`src/rtl/updown_counter_if.sv`:
```
// Control/status bundle for updown_counter: enable, direction, parallel load
// and the count/terminal-count/wrap results.
interface updown_counter_if #(
    parameter int WIDTH = 4
);
    logic             en;
    logic             up_dn;
    logic             load;
    logic [WIDTH-1:0] din;
    logic [WIDTH-1:0] count;
    logic             tc;
    logic             wrap;

    // Controller side: drives enable, direction and load, observes the count.
    modport master (
        output en, up_dn, load, din,
        input  count, tc, wrap
    );

    // Counter side: consumes the controls, produces the count and flags.
    modport slave (
        input  en, up_dn, load, din,
        output count, tc, wrap
    );
endinterface

```
`src/rtl/updown_counter.sv`:
```
// Modulo-MODULUS up/down counter with synchronous parallel load.
// Priority on each edge: reset, then load, then count enable, then hold.
// tc is combinational so stages can be cascaded as tc -> next stage en.
// wrap is a registered one-cycle pulse following a wrap-around.
module updown_counter #(
    parameter int WIDTH   = 4,
    parameter int MODULUS = 10
) (
    input  logic              clk,
    input  logic              reset,
    updown_counter_if.slave   bus
);

    // Highest legal count value, and the modulus widened by one bit so that
    // MODULUS = 2^WIDTH is still representable for the load range check.
    localparam logic [WIDTH-1:0] MAX_COUNT = WIDTH'(MODULUS - 1);
    localparam logic [WIDTH:0]   MOD_WIDE  = (WIDTH + 1)'(MODULUS);
    localparam logic [WIDTH-1:0] ZERO      = {WIDTH{1'b0}};
    localparam logic [WIDTH-1:0] ONE       = WIDTH'(1);

    logic [WIDTH-1:0] count_q;
    logic [WIDTH-1:0] count_d;
    logic             wrap_q;
    logic             wrap_d;
    logic             din_in_range_s;

    assign din_in_range_s = ({1'b0, bus.din} < MOD_WIDE);

    // Next-state: load (clamped to range) wins over counting; counting wraps
    // modulo MODULUS and flags the wrap for one cycle.
    always_comb begin
        count_d = count_q;
        wrap_d  = 1'b0;
        if (bus.load) begin
            if (din_in_range_s) begin
                count_d = bus.din;
            end else begin
                count_d = ZERO;
            end
        end else if (bus.en) begin
            if (bus.up_dn) begin
                if (count_q == MAX_COUNT) begin
                    count_d = ZERO;
                    wrap_d  = 1'b1;
                end else begin
                    count_d = count_q + ONE;
                end
            end else begin
                if (count_q == ZERO) begin
                    count_d = MAX_COUNT;
                    wrap_d  = 1'b1;
                end else begin
                    count_d = count_q - ONE;
                end
            end
        end else begin
            count_d = count_q;
            wrap_d  = 1'b0;
        end
    end

    // State register with synchronous active-low reset.
    always_ff @(posedge clk) begin
        if (!reset) begin
            count_q <= ZERO;
            wrap_q  <= 1'b0;
        end else begin
            count_q <= count_d;
            wrap_q  <= wrap_d;
        end
    end

    assign bus.count = count_q;
    assign bus.wrap  = wrap_q;
    assign bus.tc    = bus.en & (bus.up_dn ? (count_q == MAX_COUNT) : (count_q == ZERO));

endmodule

```
`src/flat_wrapper.sv`:
```
// flat-port wrapper written by rule: the top's interface ports become plain ports
module updown_counter_flat 
#(
    parameter int WIDTH   = 4,
    parameter int MODULUS = 10
)
  (clk, reset, bus_en, bus_up_dn, bus_load, bus_din, bus_count, bus_tc, bus_wrap);
  updown_counter_if #(.WIDTH(WIDTH)) bus_i ();
  input  logic clk;
  input  logic reset;
  input wire logic [$bits(bus_i.en)-1:0] bus_en;
  input wire logic [$bits(bus_i.up_dn)-1:0] bus_up_dn;
  input wire logic [$bits(bus_i.load)-1:0] bus_load;
  input wire logic [$bits(bus_i.din)-1:0] bus_din;
  output wire logic [$bits(bus_i.count)-1:0] bus_count;
  output wire logic [$bits(bus_i.tc)-1:0] bus_tc;
  output wire logic [$bits(bus_i.wrap)-1:0] bus_wrap;
  assign bus_i.en = bus_en;
  assign bus_i.up_dn = bus_up_dn;
  assign bus_i.load = bus_load;
  assign bus_i.din = bus_din;
  assign bus_count = bus_i.count;
  assign bus_tc = bus_i.tc;
  assign bus_wrap = bus_i.wrap;
  updown_counter #(.WIDTH(WIDTH), .MODULUS(MODULUS)) u_core (.clk(clk), .reset(reset), .bus(bus_i));
endmodule
```
`config.mk`:
```
export PLATFORM = asap7
export DESIGN_NAME = updown_counter_flat
export DESIGN_NICKNAME = d
export VERILOG_FILES = /design/src/rtl/updown_counter_if.sv /design/src/rtl/updown_counter.sv /design/src/flat_wrapper.sv
export SDC_FILE = /design/constraint.sdc
export NUM_CORES = 1
export LEC_CHECK = 0
export BUFFER_PORTS_ARGS = -buffer_cell BUFx2_ASAP7_75t_R
export CAP_MARGIN = 10
export CORE_AREA = 1 1 5.1 5.3
export CORNER = BC
export CTS_CLUSTER_DIAMETER = 50
export DETAILED_ROUTE_END_ITERATION = 10
export DIE_AREA = 0 0 6.1 6.3
export GPL_TIMING_DRIVEN = 0
export PLACE_DENSITY = 0.69
export SLEW_MARGIN = 15
export SYNTH_ARGS = -nofsm -noshare
export SYNTH_HDL_FRONTEND = slang
export SYNTH_SLANG_ARGS = --single-unit
```
`constraint.sdc`:
```
# times in ps, capacitances in fF
create_clock -name clk -period 190 [get_ports clk]
set_input_delay 9.5 -clock clk [delete_from_list [all_inputs] [get_ports clk]]
set_output_delay 9.5 -clock clk [all_outputs]
set_load 5 [all_outputs]
```
* Yosys cells after proc, flatten, opt, wreduce, memory -nomap -nowiden
Index checks and enable logic that the tools add are counted.
Operators by class: bitwise gates (word level) 3, $lt $le $gt $ge 1, eq/ne operators 1, reduce and logical (&&, ||, !) cells 3, add/subtract/negate cells 2, mux-type cells 10
Operator list (count):
- $mux 4 | 6
- $add 4x1->4 const B | 1
- $eq 4x4->1 const B | 1
- $logic_not 4->1 | 1
- $lt 4x4->1 const B | 1
- $mux 1 | 4
- $sub 4x1->4 const B | 1
- $reduce_or 3->1 | 1
- $not 1->1 | 2
- $reduce_bool 2->1 | 1
- $and 1x1->1 | 1
Word-level totals: bits in registers 5, output and inout port bits 6, word-level logic and storage cells 22

* Logic depth before layout (Yosys ltp)
Gate-level depths: netlist of the first run.
depth in word-level cells 5, depth in mapped cells 6, depth with buffers taken out 4

* Least setup slack after synthesis of the first run
Ideal clock, no wire load.
kind register to register, from register u_core.count_q[3] (netlist: u_core.bus.count[3]), to register u_core.wrap_q (netlist: u_core.bus.wrap), slack 32.9 ps, setup time 15.2 ps, cell stages (with the launch flop) 6, arrival 141.9 ps, data required time 174.8 ps, path through DFFHQNx1 > INVx2 > AND3x1 > OA211x2 > BUFx6f > AND3x2
On the way: word-level cells in the longest chain between the ends 3
Ends and longest elaborated chain:
- start: declaration | RTL line updown_counter.sv:21 | logic [WIDTH-1:0] count_q;
- start signal: assignment | RTL line updown_counter.sv:68 | count_q <= count_d;
- $eq 4x4->1 / $logic_not 4->1 (equally long branches) | RTL line updown_counter.sv:42, updown_counter.sv:49
- $mux 1, on equally long branches | RTL line updown_counter.sv:42, updown_counter.sv:49
- $mux 1 (*) | RTL line updown_counter.sv:41 | if (bus.up_dn) begin
- end signal: assignment | RTL line updown_counter.sv:69 | wrap_q <= wrap_d;
- end: declaration | RTL line updown_counter.sv:23 | logic wrap_q;
Mark *: on every way between the ends. The rest lies on a longest branch, timed or not. A chain may end at the register's enable or synchronous reset.

* Worst setup path after layout of the first run
from register u_core.count_q[1] (netlist: u_core.bus.count[1]), to output port bus_tc
On the way: word-level cells in the longest chain between the ends 3
Ends and longest elaborated chain:
- $eq 4x4->1 / $logic_not 4->1 (equally long branches) | RTL line updown_counter.sv:75 | assign bus.tc = bus.en & (bus.up_dn ? (count_q == MAX_COUNT) : (count_q == ZERO));
- $mux 1 (*) | RTL line updown_counter.sv:75
- $and 1x1->1 (*) | RTL line updown_counter.sv:75
- end: declaration | RTL line flat_wrapper.sv:16 | output wire logic [$bits(bus_i.tc)-1:0] bus_tc;
Marked as above.

==> results of run 1 <==
==> final cells by class <==
class	instances	area (sq um)	area share, %
multi-input cells	44	4.65	50.4
repair buffers	12	0.875	9.48
flip-flops and latches	5	1.46	15.8
well taps	30	0.875	9.48
plain buffers	4	0.510	5.53
inverters	9	0.569	6.16
clock buffers	4	0.292	3.16
==> synth_stat cells (all sizes together) <==
library cell	number
AND2	5
AND3	9
AO21	3
AO22	1
AO32	1
BUF	4
DFFHQN	5
INV	9
NAND2	2
NOR2	5
OA21	3
OA211	7
OA31	2
OAI21	1
OR2	1
OR3	1
OR4	1
XNOR2	2
==> worst max path at each step <==
stage	start	to	depth (start not counted)	slack [ps]
after floorplan	u_core.bus.count[3]	u_core.bus.wrap	5	33
after global placement	u_core.bus.count[1]	u_core.bus.count[3]	4	37
after detailed placement	u_core.bus.count[1]	u_core.bus.count[3]	4	38
after CTS	u_core.bus.count[1]	bus_tc	4	12
after global routing	u_core.bus.count[1]	bus_tc	4	9
final	u_core.bus.count[1]	bus_tc	4	13
==> cells by family (layout without fill, tap and decap cells) <==
family	count (synthesis)	after routing	share of synthesized area [%]
buf+inv	13	29	15.0
xor+xnor	2	2	4.67
flops	5	5	20.3
compound gates	18	18	30.4
simple gates	24	24	29.6
==> layer usage <==
metal  vias to the layer above  global-route usage [%]  wire length (microns)
M7                           -                       0                      0
M2                         282                    10.8                     50
M1                         244                       -                      -
M4                          13                    2.87                     11
M6                           0                       0                      0
M3                          26                    8.06                     63
M5                           0                    2.61                      8
==> worst max-delay path: stages (launching register included) <==
cell and delay, ps:
DFFHQNx1 54, AND2x2 28, OA211x2 28, BUFx6f 13, BUFx2 18
==> stage by stage <==
step           power, mW  setup slack, ps  cells  util (%)
3_3_place_gp       0.104             37.4    104      54.5
4_1_cts            0.149             12.1    108      56.3
3_5_place_dp       0.104             38.0    104      54.5
6_report           0.148             13.1    108      56.3
5_1_grt            0.153             9.36    108      56.3
2_1_floorplan     0.0929             32.9     62         -
==> registers in the layout, indices dropped and copies added (netlist names) <==
signal	flops
u_core.bus.wrap	1
u_core.bus.count	4
==> power groups by stage <==
stage,combinational (mW),clock [mW],sequential (mW)
2_1_floorplan,0.0448,0,0.0481
3_3_place_gp,0.0553,0,0.0486
3_5_place_dp,0.0553,0,0.0486
4_1_cts,0.0554,0.0458,0.0476
5_1_grt,0.0575,0.0482,0.0476
6_report,0.0552,0.0448,0.0476
==> results.yml, run 1 <==
timing:
  finalCritPeriodShare_pct: 93.1
  finalCriticalPeriod_ps: 177
  fmax_mhz: 5650
  tightest_slew_ps: 47.5
  hold_ws_ps: 1.15
  hold_viol: 0
  clock_skew_ps: 1.46
  slew_headroom_pct: 85.1
  fin_tns_setup_ps: 0
  maxSlewViolCount: 0
  rsz0062_at_grt: "false"
  setup_viol: 0
route:
  vias: 565
  drt_wl_total_microns: 134
  via_per_inst: 5.23
  wl_per_cell_microns: 1.24
  first_pass_iters: 3
  drt_iter0_drc: 8
  drcViolationCount: 0
  drtAntennaViolNets: 0
layout:
  fin_area_sq_um: 9.23
  area_delta_synth_final_pct: 28.4
  final_cell_mix: "BUFx2 (17), AND3x1 (8), OA211x2 (7)"
  finalNetCount: 88
  layout_commonest_cell: "BUFx2"
  diodes: 0
  drive_gt1_share_pct: 59.0
  n_fill_cell: 95
hold_path:
  min_from: "reset"
  whs_endpoint: "u_core.bus.wrap"
  whs_path_depth: 2
  hp-class: "input port to flop"
clocking:
  clk_pin_slew_ps: 10
  cts_tree: "done"
  postCtsHoldBufs: 0
  clk_latency_ps: 27
  htree_levels: 1
  ctsRootBufferMaster: "BUFx2"
  cts_max_path_buffers: 2
  cts.repair.resized: 0
  cts_setup_buffers: 0
  cts.sink_count: 5
  cts_buffers: 3
yosys:
  syn_area_sq_um: 7.19
  yosys.area.top_type: "DFFHQNx1"
  synth_top_area_share_pct: 20.3
  ys_types: 23
  synth.avg_cell_area_sq_um: 0.116
  syn-num-nets: 71
  syn_inst: 62
  yosys_warnings: 1
  seq_area_frac_synth_pct: 20.3
  synth_area_leaders: "DFFHQNx1 (20%), OA211x2 (11%), AND3x1 (9.7%)"
  ys_seq_elements: 5
die:
  core_area_sq_um: 16.4
  rows: 15
  die_w_microns: 6.10
  ios: 15
  fp.dieH_microns: 6.30
  start_util_pct: 43.8
  dieArea_sq_um: 38.4
global_route:
  grt_use_total_pct: 4.87
  grt_max_degree: 11
  grt_pass1_vias: 578
  overflow: 0
  grt_pass1_wl_microns: 234
setup_path:
  cp.arrival_ps: 167
  rrSetupSlack_ps: 41
  r2r_end: "u_core.bus.count[3]"
  critPathMaxFanout: 7
  rr_worst_depth: 4
  endpoint_kind: "primary output"
  start_kind: "flop"
  path_class: "flop to primary output"
  rr_startpoint: "u_core.bus.count[1]"
  worst_ep_required_time_ps: 181
pwr:
  power_density_nw_per_um2: 16000
  power_leakage_nw: 5.82
  p_clk_share_pct: 30.4
  ir_drop_uv: 3760
  internal-power_mw: 0.0993
  p_comb_share_pct: 37.4
  p_sw_mw: 0.0483
  swShare_pct: 32.7
  seq_power_share_pct: 32.2
run_status:
  status: "finished clean"
place:
  place_congestion: 0.468
  port_buffers: 12
  dpl_cell_area_sq_um: 8.94
  dp_hpwl_microns: 109
job:
  drv_cap: 0
Power figures use the tool's default switching activity.
==> run 2: changes to the inputs <==
--- a/config.mk
+++ b/config.mk
@@ -6,7 +6,7 @@
 export NUM_CORES = 1
 export LEC_CHECK = 0
 export BUFFER_PORTS_ARGS = -buffer_cell BUFx2_ASAP7_75t_R
-export CAP_MARGIN = 10
+export CAP_MARGIN = 20
 export CORE_AREA = 1 1 5.1 5.3
 export CORNER = BC
 export CTS_CLUSTER_DIAMETER = 50
@@ -14,6 +14,7 @@
 export DIE_AREA = 0 0 6.1 6.3
 export GPL_TIMING_DRIVEN = 0
 export PLACE_DENSITY = 0.69
+export SETUP_SLACK_MARGIN = 20.0
 export SLEW_MARGIN = 15
 export SYNTH_ARGS = -nofsm -noshare
 export SYNTH_HDL_FRONTEND = slang
==> run 2 against run 1 <==
Compared with the run above:
- wire length increased by 6.7%
- global-route usage rose by 0.31 points
- first-iteration DRC count rose by 63%
- flip-flop and latch count unchanged
- via count rose by 6.7%
- critical path depth rose by 2
- combinational power grew 9.4%
- worst hold slack got worse by 0.059 ps
- largest power group unchanged
==> results.yml, run 2 (synthesized netlist as in run 1, its figures left out) <==
run_status:
  status: "finished clean"
global_route:
  grt_pass1_vias: 618
  grt_use_total_pct: 5.18
  overflow: 0
  grt_max_degree: 11
  grt_pass1_wl_microns: 250
pwr:
  power_density_nw_per_um2: 15900
  p_clk_share_pct: 29.7
  internal-power_mw: 0.102
  ir_drop_uv: 3820
  p_sw_mw: 0.0495
  p_comb_share_pct: 39.8
  seq_power_share_pct: 30.5
  power_mw: 0.152
  swShare_pct: 32.6
  power_leakage_nw: 6.30
route:
  drt_wl_total_microns: 143
  drtAntennaViolNets: 0
  route.m3.wl_microns: 68
  first_pass_iters: 3
  drcViolationCount: 0
  drt_iter0_drc: 13
  vias: 603
  m4_length_microns: 11
  drt-m2-wl_microns: 56
  wl_per_cell_microns: 1.29
  via_per_inst: 5.43
setup_path:
  worst_ep_required_time_ps: 181
  crit_path_cell_trace: "BUFx6f > INVx8 > AND3x1 > OA211x2 > BUFx6f > BUFx4f"
  path_buf_inv: 4
  critPathSlowestCell: "DFFHQNx1"
  max_stage_delay_ps: 38
  path_class: "flop to primary output"
  endpoint_kind: "primary output"
  critPathTopFamily: "buffers and inverters"
  crit_top_cell: "BUFx6f"
  critPathMaxFanout: 6
  start_kind: "flop"
  cp.arrival_ps: 156
clocking:
  postCtsHoldBufs: 0
  clk_latency_ps: 27
  cts_max_path_buffers: 2
  htree_levels: 1
  cts_tree: "done"
  ctsRootBufferMaster: "BUFx2"
  cts_buffers: 3
  clk_pin_slew_ps: 10
  cts.sink_count: 5
timing:
  fin_tns_setup_ps: 0
  slew_headroom_pct: 89.4
  tightest_slew_ps: 33.9
  hold_viol: 0
  finalCritPeriodShare_pct: 87.3
  clock_skew_ps: 1.57
  fmax_mhz: 6030
  finalCriticalPeriod_ps: 166
  maxSlewViolCount: 0
  setup_viol: 0
  rsz0062_at_grt: "false"
layout:
  utilization_pct: 58.3
  layout_commonest_cell: "BUFx2"
  fin_area_sq_um: 9.56
  drive_gt1_share_pct: 63.0
  area_delta_synth_final_pct: 33.1
  final_cell_mix: "BUFx2 (16), AND3x1 (8), OA211x2 (7)"
  finalNonFillerCells: 111
  diodes: 0
  finalNetCount: 91
  largest_reg_flops: 4
hold_path:
  hp-class: "input port to flop"
die:
  dieArea_sq_um: 38.4
  die_w_microns: 6.10
  rows: 15
  fp.dieH_microns: 6.30
  core_area_sq_um: 16.4
  start_util_pct: 43.8
  ios: 15
place:
  port_buffers: 12
  dpl_cell_area_sq_um: 8.94
  dp_cells: 104
  dp_hpwl_microns: 109
  place_congestion: 0.468
job:
  drv_cap: 0
## run 2: cell count changes in the layout (fill, tap and decap cells not counted), sizes merged
cell  previous run  this run
BUF             20        23
## run 2: layout make-up
type,instances,area (sq um)
Clock buffer,4,0.292
Sequential cell,5,1.49
Tap cell,30,0.875
Fill cell,95,6.84
Timing Repair Buffer,15,1.18
Buffer,4,0.510
Inverter,9,0.569
Multi-Input combinational cell,44,4.65
## run 2: timing repair
action | 4_1_cts | 5_1_grt
endpoints found under the setup margin | 1 | 1
gates resized for setup | 2 | 2
setup buffers | 3 | 0
## run 2: stage by stage
stage | hold WS (ps) | setup WS, ps
final | 1.09 | 24.1
after global routing | 0.896 | 20.1
after CTS | 0.786 | 20.4
after detailed placement | 29.3 | 38.0
after global placement | 29.4 | 37.4
after floorplan | 10.2 | 32.9
## run 2: worst paths after layout
check                                      endpoint  depth (start not counted)  slack (ps)                start
worst max-delay path                         bus_tc                          6          24  u_core.bus.count[0]
worst min-delay path                u_core.bus.wrap                          2           1                reset
worst max register to register  u_core.bus.count[2]                          6          40  u_core.bus.count[0]
worst min register to register  u_core.bus.count[3]                          3          71  u_core.bus.count[3]
## run 2: power by group through the flow
stage | Combinational [mW] | Sequential (mW) | Clock, mW
floorplan | 0.0448 | 0.0481 | 0
global placement | 0.0553 | 0.0486 | 0
detailed placement | 0.0553 | 0.0486 | 0
CTS | 0.0598 | 0.0463 | 0.0458
global route | 0.0628 | 0.0463 | 0.0483
finish | 0.0604 | 0.0463 | 0.0450
## run 2: layer usage
metal / part of all wire (%) / GRT usage, %
M2: 39 / 11.2
M3: 48 / 9.03
M4: 7.7 / 2.87
M5: 4.2 / 2.61
M6: 0 / 0
M7: 0 / 0
==> run 3: changes to the inputs <==
--- a/config.mk
+++ b/config.mk
@@ -5,6 +5,7 @@
 export SDC_FILE = /design/constraint.sdc
 export NUM_CORES = 1
 export LEC_CHECK = 0
+export ABC_AREA = 1
 export BUFFER_PORTS_ARGS = -buffer_cell BUFx2_ASAP7_75t_R
 export CAP_MARGIN = 20
 export CORE_AREA = 1 1 5.1 5.3
@@ -13,7 +14,7 @@
 export DETAILED_ROUTE_END_ITERATION = 10
 export DIE_AREA = 0 0 6.1 6.3
 export GPL_TIMING_DRIVEN = 0
-export PLACE_DENSITY = 0.69
+export PLACE_DENSITY = 0.68
 export SETUP_SLACK_MARGIN = 20.0
 export SLEW_MARGIN = 15
 export SYNTH_ARGS = -nofsm -noshare
==> run 3 against run 2 <==
Compared with the run above:
- wire length decreased by 3.5%
- synthesized cell count increased by 6.5%
- via count increased by 3.6%
- setup slack improved by 1.2 ps
- maximum frequency increased by 0.74%
- design area increased by 2.7%
- critical path depth decreased by 1
- critical path type unchanged
- core utilization increased by 1.6 points
- clock skew decreased by 0.60 ps
==> results.yml, run 3 <==
run_status:
  status: "finished clean"
die:
  rows: 15
  dieArea_sq_um: 38.4
  ios: 15
  die_w_microns: 6.10
  core_area_sq_um: 16.4
  fp.dieH_microns: 6.30
  start_util_pct: 42.6
layout:
  layout_commonest_cell: "BUFx2"
  area_delta_synth_final_pct: 40.7
  finalNetCount: 100
  finalNonFillerCells: 120
  drive_gt1_share_pct: 47.8
  largest_reg_flops: 4
  diodes: 0
  utilization_pct: 59.9
  final_cell_mix: "BUFx2 (17), AO21x1 (9)"
route:
  m4_length_microns: 15
  wl_per_cell_microns: 1.15
  drt_wl_total_microns: 138
  drt_iter0_drc: 17
  route.m3.wl_microns: 60
  drtAntennaViolNets: 0
  vias: 625
  drt-m2-wl_microns: 55
  drcViolationCount: 0
  via_per_inst: 5.21
  first_pass_iters: 2
job:
  drv_cap: 0
yosys:
  syn_area_sq_um: 6.98
  synth_ff_type: "DFFHQNx1"
  yosysMostFrequentCell: "AO21x1"
  synth_top_area_share_pct: 20.9
  synth_area_leaders: "DFFHQNx1 (21%), AOI21x1 (12%), AO21x1 (11%)"
  yosys_warnings: 1
  syn-num-nets: 75
  ys_types: 18
  synth.avg_cell_area_sq_um: 0.106
  ys_seq_elements: 5
  syn_inst: 66
  synthArstFlopShare_pct: 0
  yosys.area.top_type: "DFFHQNx1"
  seq_area_frac_synth_pct: 20.9
  netlist_top_cells_count: "AO21x1 (9), NAND2x1 (8), AOI21x1 (7), INVx1 (7), NOR2x1 (7)"
timing:
  finalCritPeriodShare_pct: 86.7
  tightest_slew_ps: 31.7
  clock_skew_ps: 0.979
  slew_headroom_pct: 90.1
  hold_viol: 0
  setup_viol: 0
  rsz0062_at_grt: "true"
  maxSlewViolCount: 0
  finalCriticalPeriod_ps: 165
  fmax_mhz: 6070
  fin_tns_setup_ps: 0
setup_path:
  critPathMaxFanout: 5
  critPathSlowestCell: "DFFHQNx2"
  worst_ep_required_time_ps: 181
  crit_path_cell_trace: "INVx2 > NAND2x1 > OAI21x1 > AND3x1 > BUFx3"
  path_buf_inv: 2
  path_class: "flop to primary output"
  max_stage_delay_ps: 52
  endpoint_kind: "primary output"
  start_kind: "flop"
  cp.arrival_ps: 155
  critPathTopFamily: "flip-flops"
hold_path:
  hp-class: "input port to flop"
place:
  dp_cells: 109
  port_buffers: 13
  dp_hpwl_microns: 108
  place_congestion: 0.461
clocking:
  ctsRootBufferMaster: "BUFx2"
  cts_max_path_buffers: 2
  cts_tree: "done"
  clk_pin_slew_ps: 9
  htree_levels: 1
  cts.sink_count: 5
  cts_buffers: 3
  clk_latency_ps: 27
pwr:
  power_leakage_nw: 5.74
  power_density_nw_per_um2: 16500
  ir_drop_uv: 3610
global_route:
  grt_use_total_pct: 4.96
  grt_max_degree: 8
  grt_pass1_vias: 600
  grt_pass1_wl_microns: 242
  overflow: 0
-- run 3: changes by cell type after synthesis, sizes merged, moves of 2 or more --
| cell | change |
|---|---|
| XNOR2 | -2 |
| AND2 | -3 |
| AND3 | -6 |
| OA31 | -2 |
| OAI21 | +3 |
| OA211 | -7 |
| INV | +4 |
| AO21 | +6 |
| BUF | -3 |
| AOI21 | +7 |
| NOR2 | +3 |
| NAND2 | +7 |
-- run 3: where the power goes --
| group | switching, mW | internal, mW | leakage [nW] |
|---|---|---|---|
| clock network | 0.0175 | 0.0276 | 0.174 |
| registers | 0.00572 | 0.0449 | 0.973 |
| logic | 0.0372 | 0.0297 | 4.59 |
-- run 3: tightest hold or removal path, cell delays in order --
cell	delay, ps
BUFx6f	12
AOI21x1	7
OAI21x1	5
AOI21x1	6
-- run 3: cell families after synthesis --
kind of cell           count (synthesis)  share of synthesized area [%]
AND/OR/NAND/NOR                       24                           33.0
AO/OA/AOI/OAI                         23                           34.0
buffers and inverters                 14                           12.1
flip-flops                             5                           20.9
-- run 3: area by class of cell --
cell class                      instances  area, sq um
Clock buffer                            4        0.292
Timing Repair Buffer                   20         1.56
Fill cell                             107         6.58
Tap cell                               30        0.875
Multi-Input combinational cell         47         4.74
Sequential cell                         5         1.52
Buffer                                  1        0.146
Inverter                               13        0.700
-- run 3: routing by layer --
layer | up-vias | part of all wire, % | global-route usage [%]
M7 | - | 0 | 0
M6 | 0 | 0 | 0
M5 | 0 | 4.3 | 3.26
M4 | 6 | 11 | 2.64
M3 | 29 | 43 | 8.62
M2 | 330 | 40 | 10.2
M1 | 260 | - | -
-- run 3: stage by stage --
step	worst slack [ps]	power (mW)	cell area, sq um	hold slack (ps)
2_1_floorplan	49.4	0.0979	6.98	9.63
3_3_place_gp	42.4	0.109	8.81	26.0
3_5_place_dp	41.9	0.109	8.81	26.2
4_1_cts	20.3	0.158	9.37	4.18
5_1_grt	19.3	0.169	9.83	4.06
6_report	25.4	0.163	9.83	4.71
-- run 3: timing repair --
item	in CTS	in global routing
gates cloned	0	0
hold buffers	1	0
gates resized for setup	5	1
pin swaps	0	3
setup buffers	1	5
hold endpoints to repair	1	0
endpoints found under the setup margin	1	1
-- run 3: final timing paths --
check / start / to / slack (ps) / depth (start not counted)
worst min-delay path: bus_load / u_core.bus.count[1] / 5 / 4
worst max register to register: u_core.bus.count[1] / u_core.bus.count[3] / 40 / 7
worst max-delay path: u_core.bus.count[0] / bus_tc / 25 / 5
worst min register to register: u_core.bus.count[3] / u_core.bus.count[3] / 67 / 3
